Note: the PDK is modified. The flow below ran on IHP SG13G2 with a modified .lib file, in which the cells' delays, pin capacitances and power were randomly rescaled. The results are therefore not those of the original IHP SG13G2. The other PDK files (.lef, .gds, wire RC) are unchanged.

$ cat src/rtl/ama_riscv_pkg.sv
// Shared types for the unified-memory arbiter: owner tags for in-flight reads
// and the one-hot-free grant selector used inside the arbiter.
package ama_riscv_pkg;

  typedef enum logic {
    OWN_IFU = 1'b0,
    OWN_LSU = 1'b1
  } arb_owner_t;

  typedef enum logic [1:0] {
    GNT_NONE = 2'd0,
    GNT_IFU  = 2'd1,
    GNT_LSU  = 2'd2
  } arb_grant_t;

endpackage

$ cat src/rtl/ama_riscv_fifo.sv
// Small synchronous FIFO with occupancy counter; used as the in-order owner
// queue that steers each read response back to its requester.
module ama_riscv_fifo #(
  parameter int WIDTH = 1,
  parameter int DEPTH = 2
) (
  input  logic             clk,
  input  logic             rst,
  input  logic             push,
  input  logic [WIDTH-1:0] push_data,
  input  logic             pop,
  output logic [WIDTH-1:0] head,
  output logic             full,
  output logic             empty
);

  localparam int PTR_W = (DEPTH > 1) ? $clog2(DEPTH) : 1;
  localparam int CNT_W = $clog2(DEPTH + 1);

  logic [WIDTH-1:0] mem_q [DEPTH];
  logic [PTR_W-1:0] wr_ptr_q, wr_ptr_d;
  logic [PTR_W-1:0] rd_ptr_q, rd_ptr_d;
  logic [CNT_W-1:0] count_q, count_d;
  logic             do_push, do_pop;

  function automatic logic [PTR_W-1:0] ptr_inc(input logic [PTR_W-1:0] p);
    return (p == PTR_W'(DEPTH - 1)) ? '0 : p + PTR_W'(1);
  endfunction

  assign full    = (count_q == CNT_W'(DEPTH));
  assign empty   = (count_q == '0);
  assign do_push = push && !full;
  assign do_pop  = pop && !empty;
  assign head    = mem_q[rd_ptr_q];

  // NOTE: every signal assigned in always_comb gets a default first, so no path leaves it unassigned and no latch is inferred.
  always_comb begin
    wr_ptr_d = wr_ptr_q;
    rd_ptr_d = rd_ptr_q;
    count_d  = count_q;
    if (do_push) wr_ptr_d = ptr_inc(wr_ptr_q);
    if (do_pop)  rd_ptr_d = ptr_inc(rd_ptr_q);
    if (do_push && !do_pop)      count_d = count_q + CNT_W'(1);
    else if (do_pop && !do_push) count_d = count_q - CNT_W'(1);
  end

  // NOTE: sequential state uses non-blocking assignments so all registers update together from pre-edge values.
  always_ff @(posedge clk) begin
    if (rst) begin
      wr_ptr_q <= '0;
      rd_ptr_q <= '0;
      count_q  <= '0;
    end else begin
      wr_ptr_q <= wr_ptr_d;
      rd_ptr_q <= rd_ptr_d;
      count_q  <= count_d;
    end
  end

  // NOTE: storage is deliberately not reset; the pointers and count define validity, which keeps this a plain RAM.
  always_ff @(posedge clk) begin
    if (do_push) mem_q[wr_ptr_q] <= push_data;
  end

endmodule

$ cat src/rtl/ama_riscv_mem_arbiter.sv
// Arbitrates IFU fetches and LSU loads/stores onto one shared memory port;
// read responses return in order and are steered by the owner FIFO.
module ama_riscv_mem_arbiter
  import ama_riscv_pkg::*;
#(
  parameter int ADDR_W          = 32,
  parameter int MAX_OUTSTANDING = 2,
  parameter int STARVE_LIMIT    = 4
) (
  input  logic              clk,
  input  logic              rst,
  input  logic              ifu_req_valid,
  output logic              ifu_req_ready,
  input  logic [ADDR_W-1:0] ifu_req_addr,
  output logic              ifu_rsp_valid,
  output logic [31:0]       ifu_rsp_data,
  input  logic              lsu_req_valid,
  output logic              lsu_req_ready,
  input  logic [ADDR_W-1:0] lsu_req_addr,
  input  logic              lsu_req_we,
  input  logic [31:0]       lsu_req_wdata,
  input  logic [3:0]        lsu_req_wmask,
  output logic              lsu_rsp_valid,
  output logic [31:0]       lsu_rsp_data,
  output logic              mem_req_valid,
  input  logic              mem_req_ready,
  output logic [ADDR_W-1:0] mem_req_addr,
  output logic              mem_req_we,
  output logic [31:0]       mem_req_wdata,
  output logic [3:0]        mem_req_wmask,
  input  logic              mem_rsp_valid,
  input  logic [31:0]       mem_rsp_data,
  output logic              err_orphan_rsp
);

  localparam int STARVE_W = $clog2(STARVE_LIMIT + 1);

  logic [STARVE_W-1:0] starve_cnt_q, starve_cnt_d;
  logic                err_orphan_q, err_orphan_d;

  logic       fifo_full, fifo_empty;
  logic [0:0] head_bits, push_bits;
  arb_owner_t head_owner, push_owner;
  arb_grant_t grant;
  logic       ifu_ok, lsu_ok, ifu_first;
  logic       mem_fire, read_push, rsp_pop;

  // Full is registered state, so ready never depends on mem_rsp_* in the same cycle.
  always_comb begin
    ifu_ok    = ifu_req_valid && !fifo_full;
    lsu_ok    = lsu_req_valid && (lsu_req_we || !fifo_full);
    ifu_first = (starve_cnt_q == STARVE_W'(STARVE_LIMIT)) || !lsu_req_valid;
    grant     = GNT_NONE;
    if (!rst) begin
      if (ifu_first) begin
        if (ifu_ok)      grant = GNT_IFU;
        else if (lsu_ok) grant = GNT_LSU;
      end else begin
        if (lsu_ok)      grant = GNT_LSU;
        else if (ifu_ok) grant = GNT_IFU;
      end
    end
  end

  always_comb begin
    mem_req_addr  = '0;
    mem_req_we    = 1'b0;
    mem_req_wdata = '0;
    mem_req_wmask = '0;
    case (grant)
      GNT_IFU: mem_req_addr = ifu_req_addr;
      GNT_LSU: begin
        mem_req_addr  = lsu_req_addr;
        mem_req_we    = lsu_req_we;
        mem_req_wdata = lsu_req_wdata;
        mem_req_wmask = lsu_req_wmask;
      end
      default: ;
    endcase
  end

  assign mem_req_valid = (grant != GNT_NONE);
  assign mem_fire      = mem_req_valid && mem_req_ready;
  assign ifu_req_ready = mem_fire && (grant == GNT_IFU);
  assign lsu_req_ready = mem_fire && (grant == GNT_LSU);

  assign read_push  = ifu_req_ready || (lsu_req_ready && !lsu_req_we);
  assign push_owner = ifu_req_ready ? OWN_IFU : OWN_LSU;
  assign push_bits  = push_owner;
  assign rsp_pop    = mem_rsp_valid && !fifo_empty;
  assign head_owner = arb_owner_t'(head_bits);

  ama_riscv_fifo #(
    .WIDTH (1),
    .DEPTH (MAX_OUTSTANDING)
  ) u_owner_fifo (
    .clk       (clk),
    .rst       (rst),
    .push      (read_push),
    .push_data (push_bits),
    .pop       (rsp_pop),
    .head      (head_bits),
    .full      (fifo_full),
    .empty     (fifo_empty)
  );

  assign ifu_rsp_valid  = !rst && rsp_pop && (head_owner == OWN_IFU);
  assign lsu_rsp_valid  = !rst && rsp_pop && (head_owner == OWN_LSU);
  assign ifu_rsp_data   = mem_rsp_data;
  assign lsu_rsp_data   = mem_rsp_data;
  assign err_orphan_rsp = err_orphan_q;

  // The counter only tracks LSU wins while a fetch is actually waiting.
  always_comb begin
    starve_cnt_d = starve_cnt_q;
    if (!ifu_req_valid || ifu_req_ready) begin
      starve_cnt_d = '0;
    end else if (lsu_req_ready && (starve_cnt_q != STARVE_W'(STARVE_LIMIT))) begin
      starve_cnt_d = starve_cnt_q + STARVE_W'(1);
    end
    err_orphan_d = err_orphan_q || (mem_rsp_valid && fifo_empty);
  end

  always_ff @(posedge clk) begin
    if (rst) begin
      starve_cnt_q <= '0;
      err_orphan_q <= 1'b0;
    end else begin
      starve_cnt_q <= starve_cnt_d;
      err_orphan_q <= err_orphan_d;
    end
  end

endmodule

$ cat config.mk
export PLATFORM = ihp-sg13g2
export DESIGN_NAME = ama_riscv_mem_arbiter
export DESIGN_NICKNAME = d
export VERILOG_FILES = /design/src/rtl/ama_riscv_pkg.sv /design/src/rtl/ama_riscv_fifo.sv /design/src/rtl/ama_riscv_mem_arbiter.sv
export SDC_FILE = /design/constraint.sdc
export NUM_CORES = 1
export LEC_CHECK = 0
export BUFFER_PORTS_ARGS = -buffer_cell sg13g2_buf_2
export CAP_MARGIN = 20
export CORE_MARGIN = 25
export CORE_UTILIZATION = 38
export CTS_CLUSTER_SIZE = 5
export DETAILED_ROUTE_END_ITERATION = 10
export GPL_TIMING_DRIVEN = 0
export HOLD_SLACK_MARGIN = 0.03
export LIB_FILES = /design/modified/sg13g2_stdcell_typ_1p20V_25C.lib
export PLACE_DENSITY = 0.9
export SYNTH_ARGS = -nofsm -noshare
export SYNTH_HDL_FRONTEND = slang
export SYNTH_HIERARCHICAL = 1
export SYNTH_SLANG_ARGS = --single-unit
$ cat constraint.sdc
create_clock -name clk -period 4.85 [get_ports clk]
set_input_delay 0.2425 -clock clk [delete_from_list [all_inputs] [get_ports clk]]
set_output_delay 0.2425 -clock clk [all_outputs]
set_load 0.05 [all_outputs]
$ cat ihp-sg13g2_excerpts/config.mk
# Some lines of ihp-sg13g2/config.mk
# The design's config.mk overrides what is set with ?=.
export DONT_USE_CELLS += \
sg13g2_lgcp_1 \
sg13g2_sighold \
sg13g2_slgcp_1 \
sg13g2_dfrbp_2
export CORE_MARGIN ?= 17.5
export PLACE_DENSITY ?= 0.65
export MIN_ROUTING_LAYER    ?= Metal2
export MAX_ROUTING_LAYER    ?= Metal5
$ cat ihp-sg13g2_excerpts/tech.lef
# Some lines of ihp-sg13g2/lef/sg13g2_tech.lef
LAYER Metal1
  TYPE ROUTING ;
  DIRECTION HORIZONTAL ;
  PITCH 0.42 ;
  WIDTH 0.16 ;
END Metal1
LAYER Metal2
  TYPE ROUTING ;
  DIRECTION VERTICAL ;
  PITCH 0.48 ;
  WIDTH 0.20 ;
END Metal2
LAYER Metal3
  TYPE ROUTING ;
  DIRECTION HORIZONTAL ;
  PITCH 0.42 ;
  WIDTH 0.20 ;
END Metal3
LAYER Metal4
  TYPE ROUTING ;
  DIRECTION VERTICAL ;
  PITCH 0.48 ;
  WIDTH 0.20 ;
END Metal4
LAYER Metal5
  TYPE ROUTING ;
  DIRECTION HORIZONTAL ;
  PITCH 0.42 ;
  WIDTH 0.20 ;
END Metal5
# Some lines of ihp-sg13g2/lef/sg13g2_stdcell.lef
SITE CoreSite
  CLASS CORE ;
  SIZE 0.48 BY 3.78 ;
END CoreSite
$ cat ihp-sg13g2_excerpts/setRC.tcl
# Some lines of ihp-sg13g2/setRC.tcl
# kohm/um and pF/um, for estimates until the routed wires are extracted.
set_layer_rc -layer Metal2 -resistance 2.53519E-03 -capacitance 1.69121E-04
set_layer_rc -layer Metal3 -resistance 1.54329E-03 -capacitance 1.82832E-04
set_layer_rc -layer Metal4 -resistance 6.31424E-04 -capacitance 1.66454E-04
set_layer_rc -layer Metal5 -resistance 6.84051E-04 -capacitance 8.57431E-05
set_wire_rc -signal -resistance 2.07259E-03 -capacitance 1.73072E-04
set_wire_rc -clock -resistance 2.48603E-03 -capacitance 1.44812E-04
$ cat ihp-sg13g2_excerpts/modified/cells.lib
/* modified .lib (not the original values) */
/* Excerpt of the modified library that the flow read. Cells: for some kinds of gate, the type with
   the most total area after synthesis of run 1. Some cells of the worst setup path after layout of
   run 1 are included. Delay tables are given for some arcs of that path, cut to the rows and
   columns near its slews and loads. The other tables are samples, cut to their first index points.
   Everything else is left out. */
/* /design/modified/sg13g2_stdcell_typ_1p20V_25C.lib (modified) */
library (sg13g2_stdcell_typ_1p20V_25C) {
  delay_model : table_lookup;
  capacitive_load_unit (1,pf);
  leakage_power_unit : "1pW";
  time_unit : "1ns";
  voltage_unit : "1V";
  nom_voltage : 1.2;
  power_lut_template (POWER_7x7ds1) {
    variable_1 : input_transition_time;
    variable_2 : total_output_net_capacitance;
  }
  lu_table_template (TIMING_DELAY_7x7ds1) {
    variable_1 : input_net_transition;
    variable_2 : total_output_net_capacitance;
  }
  power_lut_template (passive_POWER_7x1ds1) {
    variable_1 : input_transition_time;
  }
  cell (sg13g2_a21oi_1) {
    area : 9.072;
    cell_leakage_power : 90.4368;
    pin (Y) {
      direction : "output";
      function : "!((A1*A2)+B1)";
      timing () {
        related_pin : "A1";
        timing_sense : negative_unate;
        timing_type : combinational;
        cell_rise (TIMING_DELAY_7x7ds1) {
          index_1 ("0.0186, 0.0966");
          index_2 ("0.001, 0.0234, 0.039");
          values ( \
            "0.0469102, 0.178703, 0.268736", \
            "0.0726478, 0.211162, 0.301619" \
          );
        }
      }
    }
    pin (A1) {
      direction : "input";
      capacitance : 0.00421949;
    }
    pin (A2) {
      direction : "input";
      capacitance : 0.00426929;
    }
    pin (B1) {
      direction : "input";
      capacitance : 0.00402961;
    }
  }
  cell (sg13g2_and2_1) {
    area : 9.072;
    cell_leakage_power : 97.7031;
    pin (X) {
      direction : "output";
      function : "(A*B)";
      timing () {
        related_pin : "B";
        timing_sense : positive_unate;
        timing_type : combinational;
        cell_rise (TIMING_DELAY_7x7ds1) {
          index_1 ("0.174, 0.3294");
          index_2 ("0.001, 0.0234");
          values ( \
            "0.103202, 0.1627", \
            "0.128742, 0.190359" \
          );
        }
      }
      internal_power () {
        related_pin : "B";
        rise_power (POWER_7x7ds1) {
          index_1 ("0.0186, 0.0966");
          index_2 ("0.001, 0.0234");
          values ( \
            "0.00754897, 0.00793777", \
            "0.0073108, 0.00765885" \
          );
        }
      }
    }
    pin (A) {
      direction : "input";
      capacitance : 0.0031782;
    }
    pin (B) {
      direction : "input";
      capacitance : 0.00317015;
    }
  }
  cell (sg13g2_buf_1) {
    area : 7.2576;
    cell_leakage_power : 56.2617;
    pin (X) {
      direction : "output";
      function : "A";
      internal_power () {
        related_pin : "A";
        rise_power (POWER_7x7ds1) {
          index_1 ("0.0186, 0.0966");
          index_2 ("0.001, 0.0234");
          values ( \
            "0.00714302, 0.00765552", \
            "0.00680381, 0.00722389" \
          );
        }
      }
    }
    pin (A) {
      direction : "input";
      capacitance : 0.00224076;
    }
  }
  cell (sg13g2_buf_2) {
    area : 9.072;
    pin (X) {
      direction : "output";
      function : "A";
      timing () {
        related_pin : "A";
        timing_sense : positive_unate;
        timing_type : combinational;
        cell_rise (TIMING_DELAY_7x7ds1) {
          index_1 ("0.0186, 0.0966");
          index_2 ("0.0468, 0.078, 0.1296");
          values ( \
            "0.201923, 0.271947, 0.387069", \
            "0.263557, 0.333504, 0.448546" \
          );
        }
      }
    }
    pin (A) {
      direction : "input";
      capacitance : 0.00259307;
    }
  }
  cell (sg13g2_dfrbpq_1) {
    area : 48.9888;
    cell_leakage_power : 280.784;
    pin (Q) {
      direction : "output";
      function : "IQ";
      timing () {
        related_pin : "CLK";
        timing_sense : non_unate;
        timing_type : rising_edge;
        cell_fall (TIMING_DELAY_7x7ds1) {
          index_1 ("0.0186, 0.0966, 0.174");
          index_2 ("0.0234, 0.039");
          values ( \
            "0.309495, 0.360722", \
            "0.365342, 0.416772", \
            "0.402718, 0.454092" \
          );
        }
      }
    }
    pin (CLK) {
      direction : "input";
      capacitance : 0.00254811;
      internal_power () {
        rise_power (passive_POWER_7x1ds1) {
          index_1 ("0.0186, 0.0966, 0.174");
          values ( \
            "0.0100526, 0.00970106, 0.00972508" \
          );
        }
      }
    }
    pin (D) {
      direction : "input";
      capacitance : 0.00130605;
    }
    pin (RESET_B) {
      direction : "input";
      capacitance : 0.00467973;
    }
    ff (IQ,IQN) {
      clear : "RESET_B'";
      clocked_on : "CLK";
      next_state : "D";
    }
  }
  cell (sg13g2_inv_1) {
    area : 5.4432;
    cell_leakage_power : 47.8824;
    pin (Y) {
      direction : "output";
      function : "!(A)";
      timing () {
        related_pin : "A";
        timing_sense : negative_unate;
        timing_type : combinational;
        cell_rise (TIMING_DELAY_7x7ds1) {
          index_1 ("0.0186, 0.0966, 0.174");
          index_2 ("0.001, 0.0234, 0.039, 0.0648");
          values ( \
            "0.0197421, 0.081501, 0.123012, 0.191534", \
            "0.0382401, 0.122284, 0.165448, 0.234193", \
            "0.0474809, 0.154589, 0.202788, 0.274515" \
          );
        }
      }
    }
    pin (A) {
      direction : "input";
      capacitance : 0.00338359;
    }
  }
  cell (sg13g2_mux2_1) {
    area : 18.144;
    cell_leakage_power : 145.34;
    pin (X) {
      direction : "output";
      function : "(!S*A0)+(S*A1)";
      timing () {
        related_pin : "A0";
        timing_sense : positive_unate;
        timing_type : combinational;
        cell_rise (TIMING_DELAY_7x7ds1) {
          index_1 ("0.0186, 0.0966");
          index_2 ("0.001, 0.0234, 0.039");
          values ( \
            "0.122865, 0.232691, 0.301725", \
            "0.178094, 0.288438, 0.357622" \
          );
        }
      }
    }
    pin (A0) {
      direction : "input";
      capacitance : 0.00347569;
    }
    pin (A1) {
      direction : "input";
      capacitance : 0.00360576;
    }
    pin (S) {
      direction : "input";
      capacitance : 0.00631289;
    }
  }
  cell (sg13g2_nand2b_1) {
    area : 9.072;
    pin (Y) {
      direction : "output";
      function : "!(!A_N*B)";
      timing () {
        related_pin : "A_N";
        timing_sense : positive_unate;
        timing_type : combinational;
        cell_rise (TIMING_DELAY_7x7ds1) {
          index_1 ("0.0186, 0.0966, 0.174, 0.3294");
          index_2 ("0.001, 0.0234, 0.039");
          values ( \
            "0.0552153, 0.124617, 0.170749", \
            "0.0905676, 0.160574, 0.206905", \
            "0.112864, 0.18351, 0.229768", \
            "0.14428, 0.217301, 0.263465" \
          );
        }
      }
    }
    pin (A_N) {
      direction : "input";
      capacitance : 0.00293726;
    }
    pin (B) {
      direction : "input";
      capacitance : 0.00396323;
    }
  }
  cell (sg13g2_nand3_1) {
    area : 9.072;
    cell_leakage_power : 60.1575;
    pin (Y) {
      direction : "output";
      function : "!(A*B*C)";
    }
    pin (A) {
      direction : "input";
      capacitance : 0.0037725;
    }
    pin (B) {
      direction : "input";
      capacitance : 0.00394243;
    }
    pin (C) {
      direction : "input";
      capacitance : 0.00390271;
    }
  }
  cell (sg13g2_nor2_1) {
    area : 7.2576;
    cell_leakage_power : 56.388;
    pin (Y) {
      direction : "output";
      function : "!(A+B)";
      timing () {
        related_pin : "A";
        timing_sense : negative_unate;
        timing_type : combinational;
        cell_rise (TIMING_DELAY_7x7ds1) {
          index_1 ("0.0186, 0.0966, 0.174");
          index_2 ("0.001, 0.0234");
          values ( \
            "0.0461427, 0.190209", \
            "0.0721717, 0.224444", \
            "0.0863148, 0.254316" \
          );
        }
      }
    }
    pin (A) {
      direction : "input";
      capacitance : 0.00343597;
    }
    pin (B) {
      direction : "input";
      capacitance : 0.00329854;
    }
  }
  cell (sg13g2_o21ai_1) {
    area : 9.072;
    cell_leakage_power : 111.443;
    pin (Y) {
      direction : "output";
      function : "!((A1+A2)*B1)";
      timing () {
        related_pin : "A1";
        timing_sense : negative_unate;
        timing_type : combinational;
        cell_rise (TIMING_DELAY_7x7ds1) {
          index_1 ("0.0186, 0.0966, 0.174");
          index_2 ("0.001, 0.0234, 0.039");
          values ( \
            "0.0621626, 0.207973, 0.307815", \
            "0.0886739, 0.23811, 0.338215", \
            "0.105912, 0.263901, 0.364373" \
          );
        }
      }
    }
    pin (A1) {
      direction : "input";
      capacitance : 0.0034727;
    }
    pin (A2) {
      direction : "input";
      capacitance : 0.00344082;
    }
    pin (B1) {
      direction : "input";
      capacitance : 0.00330592;
    }
  }
  cell (sg13g2_or3_1) {
    area : 12.7008;
    pin (X) {
      direction : "output";
      function : "(A+B+C)";
      timing () {
        related_pin : "B";
        timing_sense : positive_unate;
        timing_type : combinational;
        cell_rise (TIMING_DELAY_7x7ds1) {
          index_1 ("0.0186, 0.0966");
          index_2 ("0.001, 0.0234");
          values ( \
            "0.0582238, 0.120934", \
            "0.0947943, 0.15809" \
          );
        }
      }
    }
    pin (A) {
      direction : "input";
      capacitance : 0.00295742;
    }
    pin (B) {
      direction : "input";
      capacitance : 0.0028815;
    }
    pin (C) {
      direction : "input";
      capacitance : 0.00273951;
    }
  }
  cell (sg13g2_or3_2) {
    area : 14.5152;
    cell_leakage_power : 103.935;
    pin (X) {
      direction : "output";
      function : "(A+B+C)";
    }
    pin (A) {
      direction : "input";
      capacitance : 0.00294769;
    }
    pin (B) {
      direction : "input";
      capacitance : 0.00287456;
    }
    pin (C) {
      direction : "input";
      capacitance : 0.00273225;
    }
  }
  cell (sg13g2_tiehi) {
    area : 7.2576;
    cell_leakage_power : 48.7755;
    pin (L_HI) {
      direction : "output";
      function : "1";
    }
  }
  cell (sg13g2_xnor2_1) {
    area : 14.5152;
    cell_leakage_power : 179.186;
    pin (Y) {
      direction : "output";
      function : "!(A^B)";
      timing () {
        related_pin : "A";
        timing_sense : non_unate;
        timing_type : combinational;
        cell_rise (TIMING_DELAY_7x7ds1) {
          index_1 ("0.0186, 0.0966, 0.174");
          index_2 ("0.001, 0.0234, 0.039");
          values ( \
            "0.0625555, 0.214377, 0.317799", \
            "0.0942285, 0.25137, 0.355211", \
            "0.113904, 0.283322, 0.388059" \
          );
        }
      }
    }
    pin (A) {
      direction : "input";
      capacitance : 0.00590288;
    }
    pin (B) {
      direction : "input";
      capacitance : 0.00534273;
    }
  }
}
The following results are with the modified .lib, not the original.
# The excerpt's cells in the synthesized netlist of run 1
[synth_cells_by_type]
columns = ["cell_type", "count", "total_area_um2"]
rows = [
  ["dfrbpq_1", 11, 538.9],
  ["buf_1", 64, 464.5],
  ["and2_1", 41, 372.0],
  ["o21ai_1", 36, 326.6],
  ["nand3_1", 34, 308.4],
  ["inv_1", 39, 212.3],
  ["mux2_1", 5, 90.7],
  ["nand2b_1", 8, 72.6],
  ["a21oi_1", 7, 63.5],
  ["nor2_1", 6, 43.5],
  ["xnor2_1", 2, 29.0],
  ["or3_2", 1, 14.5],
  ["tiehi", 2, 14.5],
  ["or3_1", 1, 12.7],
  ["types not in the excerpt (14)", 37, 714.9],
  ["total", 294, 3278.6],
]

# Worst setup path after layout of run 1, arc by arc
# With extracted wires. A load is pins plus wire; the timer also models wire resistance, so a delay can differ from the table's value at that load.
[layout_path_start]
path_kind = "register to output"
launch_clk_at_ns = 0.2806
[layout_path_arcs]
columns = ["cell_type", "arc", "edges", "wire_delay_in_ns", "input_transition_ns", "load_pF", "cell_delay_ns", "t_out_ns"]
rows = [
  ["dfrbpq_1", "CLK to Q", "rise to fall", 0.0000, 0.0692, 0.0291, 0.3645, 0.6451],
  ["nand2b_2", "A_N to Y", "fall to fall", 0.0002, 0.1404, 0.0193, 0.1897, 0.8350],
  ["inv_1", "A to Y", "fall to rise", 0.0002, 0.1039, 0.0253, 0.1304, 0.9656],
  ["nand2b_1", "A_N to Y", "rise to rise", 0.0003, 0.1115, 0.0179, 0.1476, 1.1136],
  ["or3_1", "B to X", "rise to rise", 0.0001, 0.0926, 0.0161, 0.1354, 1.2491],
  ["and2_2", "B to X", "rise to rise", 0.0002, 0.0715, 0.0179, 0.1159, 1.3651],
  ["buf_16", "A to X", "rise to rise", 0.0002, 0.0454, 0.0155, 0.1148, 1.4801],
  ["buf_1", "A to X", "rise to rise", 0.0001, 0.0306, 0.0749, 0.4225, 1.9027],
  ["buf_16", "A to X", "rise to rise", 0.0002, 0.4927, 0.0109, 0.2903, 2.1931],
  ["buf_1", "A to X", "rise to rise", 0.0000, 0.0617, 0.0384, 0.2810, 2.4742],
  ["and2_1", "B to X", "rise to rise", 0.0006, 0.2583, 0.0046, 0.1267, 2.6014],
  ["buf_2", "A to X", "rise to rise", 0.0000, 0.0316, 0.0596, 0.2395, 2.8410],
]
[layout_capture]
arrival_ns = 2.8432
required_time_ns = 4.6075
slack_ns = 1.7643

The following results are with the modified .lib, not the original.
==> results of run 1 <==
state kept, by name, summed over array words and instances (netlist names), named ones only:
signal / flops
starve_cnt_q: 3
u_owner_fifo/count_q: 2
u_owner_fifo/mem_q: 2
err_orphan_rsp: 1
u_owner_fifo/rd_ptr_q: 1
u_owner_fifo/wr_ptr_q: 1
where the power goes:
group,internal (mW),switching (mW)
Clock,0.0332,0.0190
Sequential,0.116,0.00277
Combinational,0.112,0.156
final cells by class:
cell class                 count  area, µm²  area share, %
buffer                        80        951           16.6
timing repair buffer         258       2320           40.6
multi-input combinational    162       1560           27.3
sequential                    11        539           9.43
inverter                      39        212           3.72
clock buffer                   4       52.6          0.921
tie                           11       79.8           1.40
worst max-delay path: stages (launching register included):
cell and delay (ns):
dfrbpq_1 0.36, nand2b_2 0.19, inv_1 0.13, nand2b_1 0.15
or3_1 0.14, and2_2 0.12, buf_16 0.11, buf_1 0.42
buf_16 0.29, buf_1 0.28, and2_1 0.13, buf_2 0.24
layer usage:
layer / up-vias / track usage (%) / routed length (µm)
Metal1: 1399 / - / -
Metal2: 1185 / 23.6 / 7970
Metal3: 76 / 17.4 / 7900
Metal4: 0 / 0.255 / 567
Metal5: - / 0 / 0
cells in the mapped netlist (all sizes together):
| cell type | instances | area [µm²] |
|---|---|---|
| nor3 | 2 | 18.1 |
| o21ai | 36 | 327 |
| nand4 | 2 | 21.8 |
| xnor2 | 2 | 29.0 |
| tiehi | 2 | 14.5 |
| buf | 80 | 951 |
| nor2 | 8 | 65.3 |
| or3 | 2 | 27.2 |
| a21o | 1 | 12.7 |
| nand2b | 10 | 102 |
| a21oi | 7 | 63.5 |
| xor2 | 1 | 14.5 |
| mux2 | 5 | 90.7 |
| nand2 | 3 | 25.4 |
| nand3b | 2 | 25.4 |
| and3 | 1 | 12.7 |
| nand3 | 34 | 308 |
| nor2b | 4 | 36.3 |
| dfrbpq | 11 | 539 |
| and2 | 42 | 383 |
| inv | 39 | 212 |
logic make-up (layout without fill, tap and decap cells):
family	count (synthesis)	in the layout
AOI/OAI and AO/OA	44	44
xor gates and xnor gates	3	3
buffers and inverters	119	381
DFF	11	11
muxes	5	5
other	2	11
and+or+nand+nor	110	110
metrics by stage:
step | utilization, % | cell area (µm²) | std cells
CTS | 68.3 | 5710 | 565
finish | 68.3 | 5710 | 565
floorplan | - | 3340 | 303
global placement | 66.6 | 5570 | 548
detailed placement | 67.7 | 5660 | 561
global route | 68.3 | 5710 | 565
path summary, 6_finish.rpt:
kind	from	endpoint	slack (ns)	cells past startpoint
worst min-delay path	mem_rsp_valid	err_orphan_rsp$_SDFF_PP0_	0.21	3
worst min register to register	err_orphan_rsp$_SDFF_PP0_	err_orphan_rsp$_SDFF_PP0_	0.42	2
worst max-delay path	u_owner_fifo/count_q[0]$_SDFFE_PP0P_	mem_req_wdata[15]	1.76	11
worst max register to register	u_owner_fifo/count_q[0]$_SDFFE_PP0P_	u_owner_fifo/mem_q[0]$_DFFE_PP_	2.67	10
==> flow_summary.ini, run 1 <==
[sta]
max_freq_mhz = 324
finalSetupTns_ns = 0
worstMarginPinSlew_ns = 0.493
layout_setup_ws_ns = 1.76
drv_fanout = 0
max-slew-margin-rel_pct = 80.3
grt_setup_unrepaired = false
period_share_pct = 63.6
setup_viol = 0
clock_skew_ns = 0.00215
fin_hold_ws_ns = 0.212
final.min_clock_period_ns = 3.09
hold_violations = 0
drv_slew = 0

[floorplan]
core_um2 = 8360
taps = 0
io-pin-count = 278
initial_core_util_pct = 39.2
die_area_um2 = 20400
rows = 24
die_x_um = 143
die_h_um = 143

[layout]
fillers = 419
layout.nets = 705
area_growth_pct = 74.3
layout_common_cells = 246 x buf_2, 77 x buf_1, 41 x and2_1, 39 x inv_1, 36 x o21ai_1
final_layout_size_suffix_gt1_share_pct = 48.1
antenna_cells = 0
mostFrequentLayoutCell = buf_2

[critical_path]
end_kind = output pin
worstPathRequired_ns = 4.61
start_kind = flip-flop
arrival_ns = 2.84
path_max_fanout = 8
critPathKind = flip-flop to output pin

[job]
max-cap-violations = 0

[hold_path]
hp-class = input pin to flip-flop

[synthesis]
synth_xor_area_share_pct = 1.33
synth_compound_gate_area_share_pct = 12.3
yosysSeqAreaShare_pct = 16.4
synth.area.mux_share_pct = 2.77
synth_comb_area_leader = buffers and inverters
avgSynthCellArea_um2 = 11.2
synth_area_um2 = 3280
synthSimpleGateAreaFrac_pct = 31.3
yosysUniqueCellTypes = 28
syn_inst = 294
yosysWarnings = 4
yosys_register_bits = 11

[route]
via_per_inst = 4.71
wl_per_cell_um = 29.1
drt_iter0_markers = 229
drc = 0
drtPass1Iterations = 4
wl_mm = 16.4
vias = 2660
ant_nets = 0

[global_route]
grt_remaining_overflow = 0
grt_use_total_pct = 10.1
grt_max_degree = 9
antenna_found_initial = 0
grt_pass1_wl_mm = 21.5
grt_pass1_vias = 2628

[clock_network]
postCtsResizedCells = 0
ctsHoldBuffers = 0
cts_sinks = 11
clockBufferDepth = 2
insertion_delay_ns = 0.28
path_clk_slew_ns = 0.07
cts_setup_buffers = 0
cts_tree = done
cts_made_buffers = 3
root_buffer = buf_4
cts_max_level = 1

[placed_design]
pre_cts_slack_ns = 2.09
io_buffers = 245
gp_congestion = 0.681
dp_hpwl_mm = 15.5

[outcome]
outcome = completed

[power]
total_leakage_power_nw = 162
vdd_drop_max_mv = 0.794
total_power_uw = 440
powerDensity_nw_per_um2 = 76.9
(Power assumes the default switching activity.)
==> run 2: changes to the inputs <==
- ABC_AREA: not set -> 1
- CORE_UTILIZATION: 38 -> 30
- PLACE_DENSITY: 0.9 -> 0.8
- clock period: 4.85 -> 2.6 ns (I/O delays scaled with it)
The following results are with the modified .lib, not the original.
==> run 2 against run 1 <==
  * Sequential power up 92%
  * Synthesized cell count up 1.4%
  * Routed wire length decreased by 6.5%
  * Largest cell class unchanged
==> flow_summary.ini, run 2 <==
[outcome]
outcome = completed

[clock_network]
cts_made_buffers = 3
path_clk_slew_ns = 0.07
cts_max_level = 1
insertion_delay_ns = 0.28
cts_sinks = 11
ctsHoldBuffers = 0
root_buffer = buf_4
cts_tree = done
clockBufferDepth = 2

[critical_path]
r2r-end = u_owner_fifo/count_q[0]$_SDFFE_PP0P_
r2r_start = u_owner_fifo/count_q[0]$_SDFFE_PP0P_
critPathKind = flip-flop to output pin
end_kind = output pin
r2r_cells = 12
endpoint = mem_req_wdata[12]
path_max_fanout = 8
start_kind = flip-flop
critical_path.startpoint = u_owner_fifo/count_q[0]$_SDFFE_PP0P_
arrival_ns = 2.25
regToRegSetupSlack_ns = 0.53
worstPathRequired_ns = 2.47

[synthesis]
yosysUniqueCellTypes = 24
yosysWarnings = 4
yosys_register_bits = 11
ys.flop_type = dfrbpq_1
synth_area_um2 = 2900
avgSynthCellArea_um2 = 9.74
synth_top_cells_by_area = dfrbpq_1 19%, buf_1 16%, o21ai_1 12%, nand2_1 12%, and2_1 12%
synth_top_area_cell = dfrbpq_1
synth_top_area_share_pct = 18.6
syn_inst = 298
yosysSeqAreaShare_pct = 18.6
synth_common_cells = 64 x buf_1, 48 x nand2_1, 44 x inv_1
yosysMostFrequentCell = buf_1

[power]
total_leakage_power_nw = 208
powerDensity_nw_per_um2 = 146
vdd_drop_max_mv = 1.46

[sta]
drv_fanout = 0
setup_viol = 0
grt_setup_unrepaired = false
max-slew-margin-rel_pct = 87.7
max_freq_mhz = 420
drv_slew = 0
finalSetupTns_ns = 0
clock_skew_ns = 0.00310
fin_hold_ws_ns = 0.0961
final.min_clock_period_ns = 2.38
period_share_pct = 91.6
hold_violations = 0
worstMarginPinSlew_ns = 0.307

[hold_path]
worstHoldStart = mem_rsp_valid
hp-class = input pin to flip-flop

[route]
drc = 0
ant_nets = 0
vias = 2515
wl_metal3_mm = 6.76
drtPass1Iterations = 4
wl_per_cell_um = 26.9
wl_mm = 15.4
metal2Wirelength_mm = 8.46
metal4_length_um = 147
drt_iter0_markers = 135
via_per_inst = 4.40

[layout]
reg.largest.list = starve_cnt_q: 3 flops, u_owner_fifo/count_q: 2 flops, u_owner_fifo/mem_q: 2 flops
mostFrequentLayoutCell = buf_2
final_layout_size_suffix_gt1_share_pct = 47.4
fillers = 567
largest_register_ffs = 3
layout_common_cells = 248 x buf_2, 77 x buf_1, 48 x nand2_1, 44 x inv_1, 39 x o21ai_1
layout.nets = 712
antenna_cells = 0
area_growth_pct = 85.4
regMostFlops = starve_cnt_q

[floorplan]
die_x_um = 148
rows = 25
initial_core_util_pct = 31.5
taps = 0
die_h_um = 148
die_area_um2 = 22000
io-pin-count = 278
core_um2 = 9210

[global_route]
grt_use_total_pct = 8.66
antenna_found_initial = 0
grt_remaining_overflow = 0
grt_pass1_wl_mm = 20.3
grt_pass1_vias = 2399
grt_max_degree = 9

[job]
max-cap-violations = 0

[placed_design]
io_buffers = 245
dp_hpwl_mm = 14.3
gp_congestion = 0.676
[run 2: changes by cell type in the layout (fill, tap and decap cells not counted), sizes merged, moves of 8 or more]
cell    delta
nor2       +8
nand3     -32
nand2b    -10
nand2     +47
inv        +9
[run 2: cell type report]
class                           count  area [µm²]  area share [%]
Timing Repair Buffer              261        2360            43.8
Multi-Input combinational cell    163        1410            26.1
Buffer                             74         673            12.5
Sequential cell                    11         541            10.1
Inverter                           48         269            4.99
Tie cell                           11        79.8            1.48
Clock buffer                        4        52.6           0.978
[run 2: stage by stage]
| stage | setup WS [ns] | total power, mW | cells | util (%) | area, µm² |
|---|---|---|---|---|---|
| 4_1_cts | 0.0389 | 0.784 | 570 | 58.0 | 5350 |
| 6_report | 0.219 | 0.784 | 572 | 58.4 | 5380 |
| 3_5_place_dp | 0.258 | 0.686 | 562 | 57.1 | 5260 |
| 5_1_grt | 0.0237 | 0.816 | 572 | 58.4 | 5380 |
| 2_1_floorplan | 0.797 | 0.504 | 307 | - | 2970 |
| 3_3_place_gp | 0.499 | 0.676 | 552 | 56.4 | 5190 |
[run 2: logic make-up (layout without fill, tap and decap cells)]
family                    Yosys count  count (layout)  synth area share (%)
buffers and inverters             122             387                  32.5
and+or+nand+nor                   115             115                  32.8
AOI/OAI and AO/OA                  46              46                  14.6
DFF                                11              11                  18.6
other                               2              11                 0.500
xor gates and xnor gates            1               1                 0.500
muxes                               1               1                 0.625
[run 2: per-layer routing]
layer / track usage, % / share of wire (%)
Metal4: 0 / 0.96
Metal3: 13.4 / 44
Metal5: 0 / 0
Metal2: 22.2 / 55
[run 2: power by group]
part | total [mW] | internal (mW) | switching, mW
clock | 0.0981 | 0.0619 | 0.0360
combinational | 0.458 | 0.180 | 0.278
sequential | 0.228 | 0.222 | 0.00587
total | 0.784 | 0.464 | 0.320
[run 2: how the worst min path moves through the flow]
stage                                 endpoint  cells after the start  slack [ns]
6_report             err_orphan_rsp$_SDFF_PP0_                      3         0.1
5_1_grt              err_orphan_rsp$_SDFF_PP0_                      3         0.1
4_1_cts              err_orphan_rsp$_SDFF_PP0_                      3        0.09
3_5_place_dp   u_owner_fifo/mem_q[0]$_DFFE_PP_                      2        0.40
3_3_place_gp   u_owner_fifo/mem_q[0]$_DFFE_PP_                      2        0.39
2_1_floorplan        err_orphan_rsp$_SDFF_PP0_                      1        0.21
[run 2: critical path, stage by stage, from the launching register on]
cell and delay, ns:
dfrbpq_2 0.35, nor2_1 0.14, nand2_2 0.06, nand3_1 0.18
a21oi_2 0.13, buf_2 0.20, buf_1 0.16, buf_8 0.14
buf_1 0.24, and2_1 0.12, buf_2 0.24
[run 2: timing repair]
| item | 4_1_cts | 5_1_grt |
|---|---|---|
| endpoints found under the setup margin | 27 | 59 |
| setup buffers | 4 | 2 |
| resized for setup | 0 | 1 |
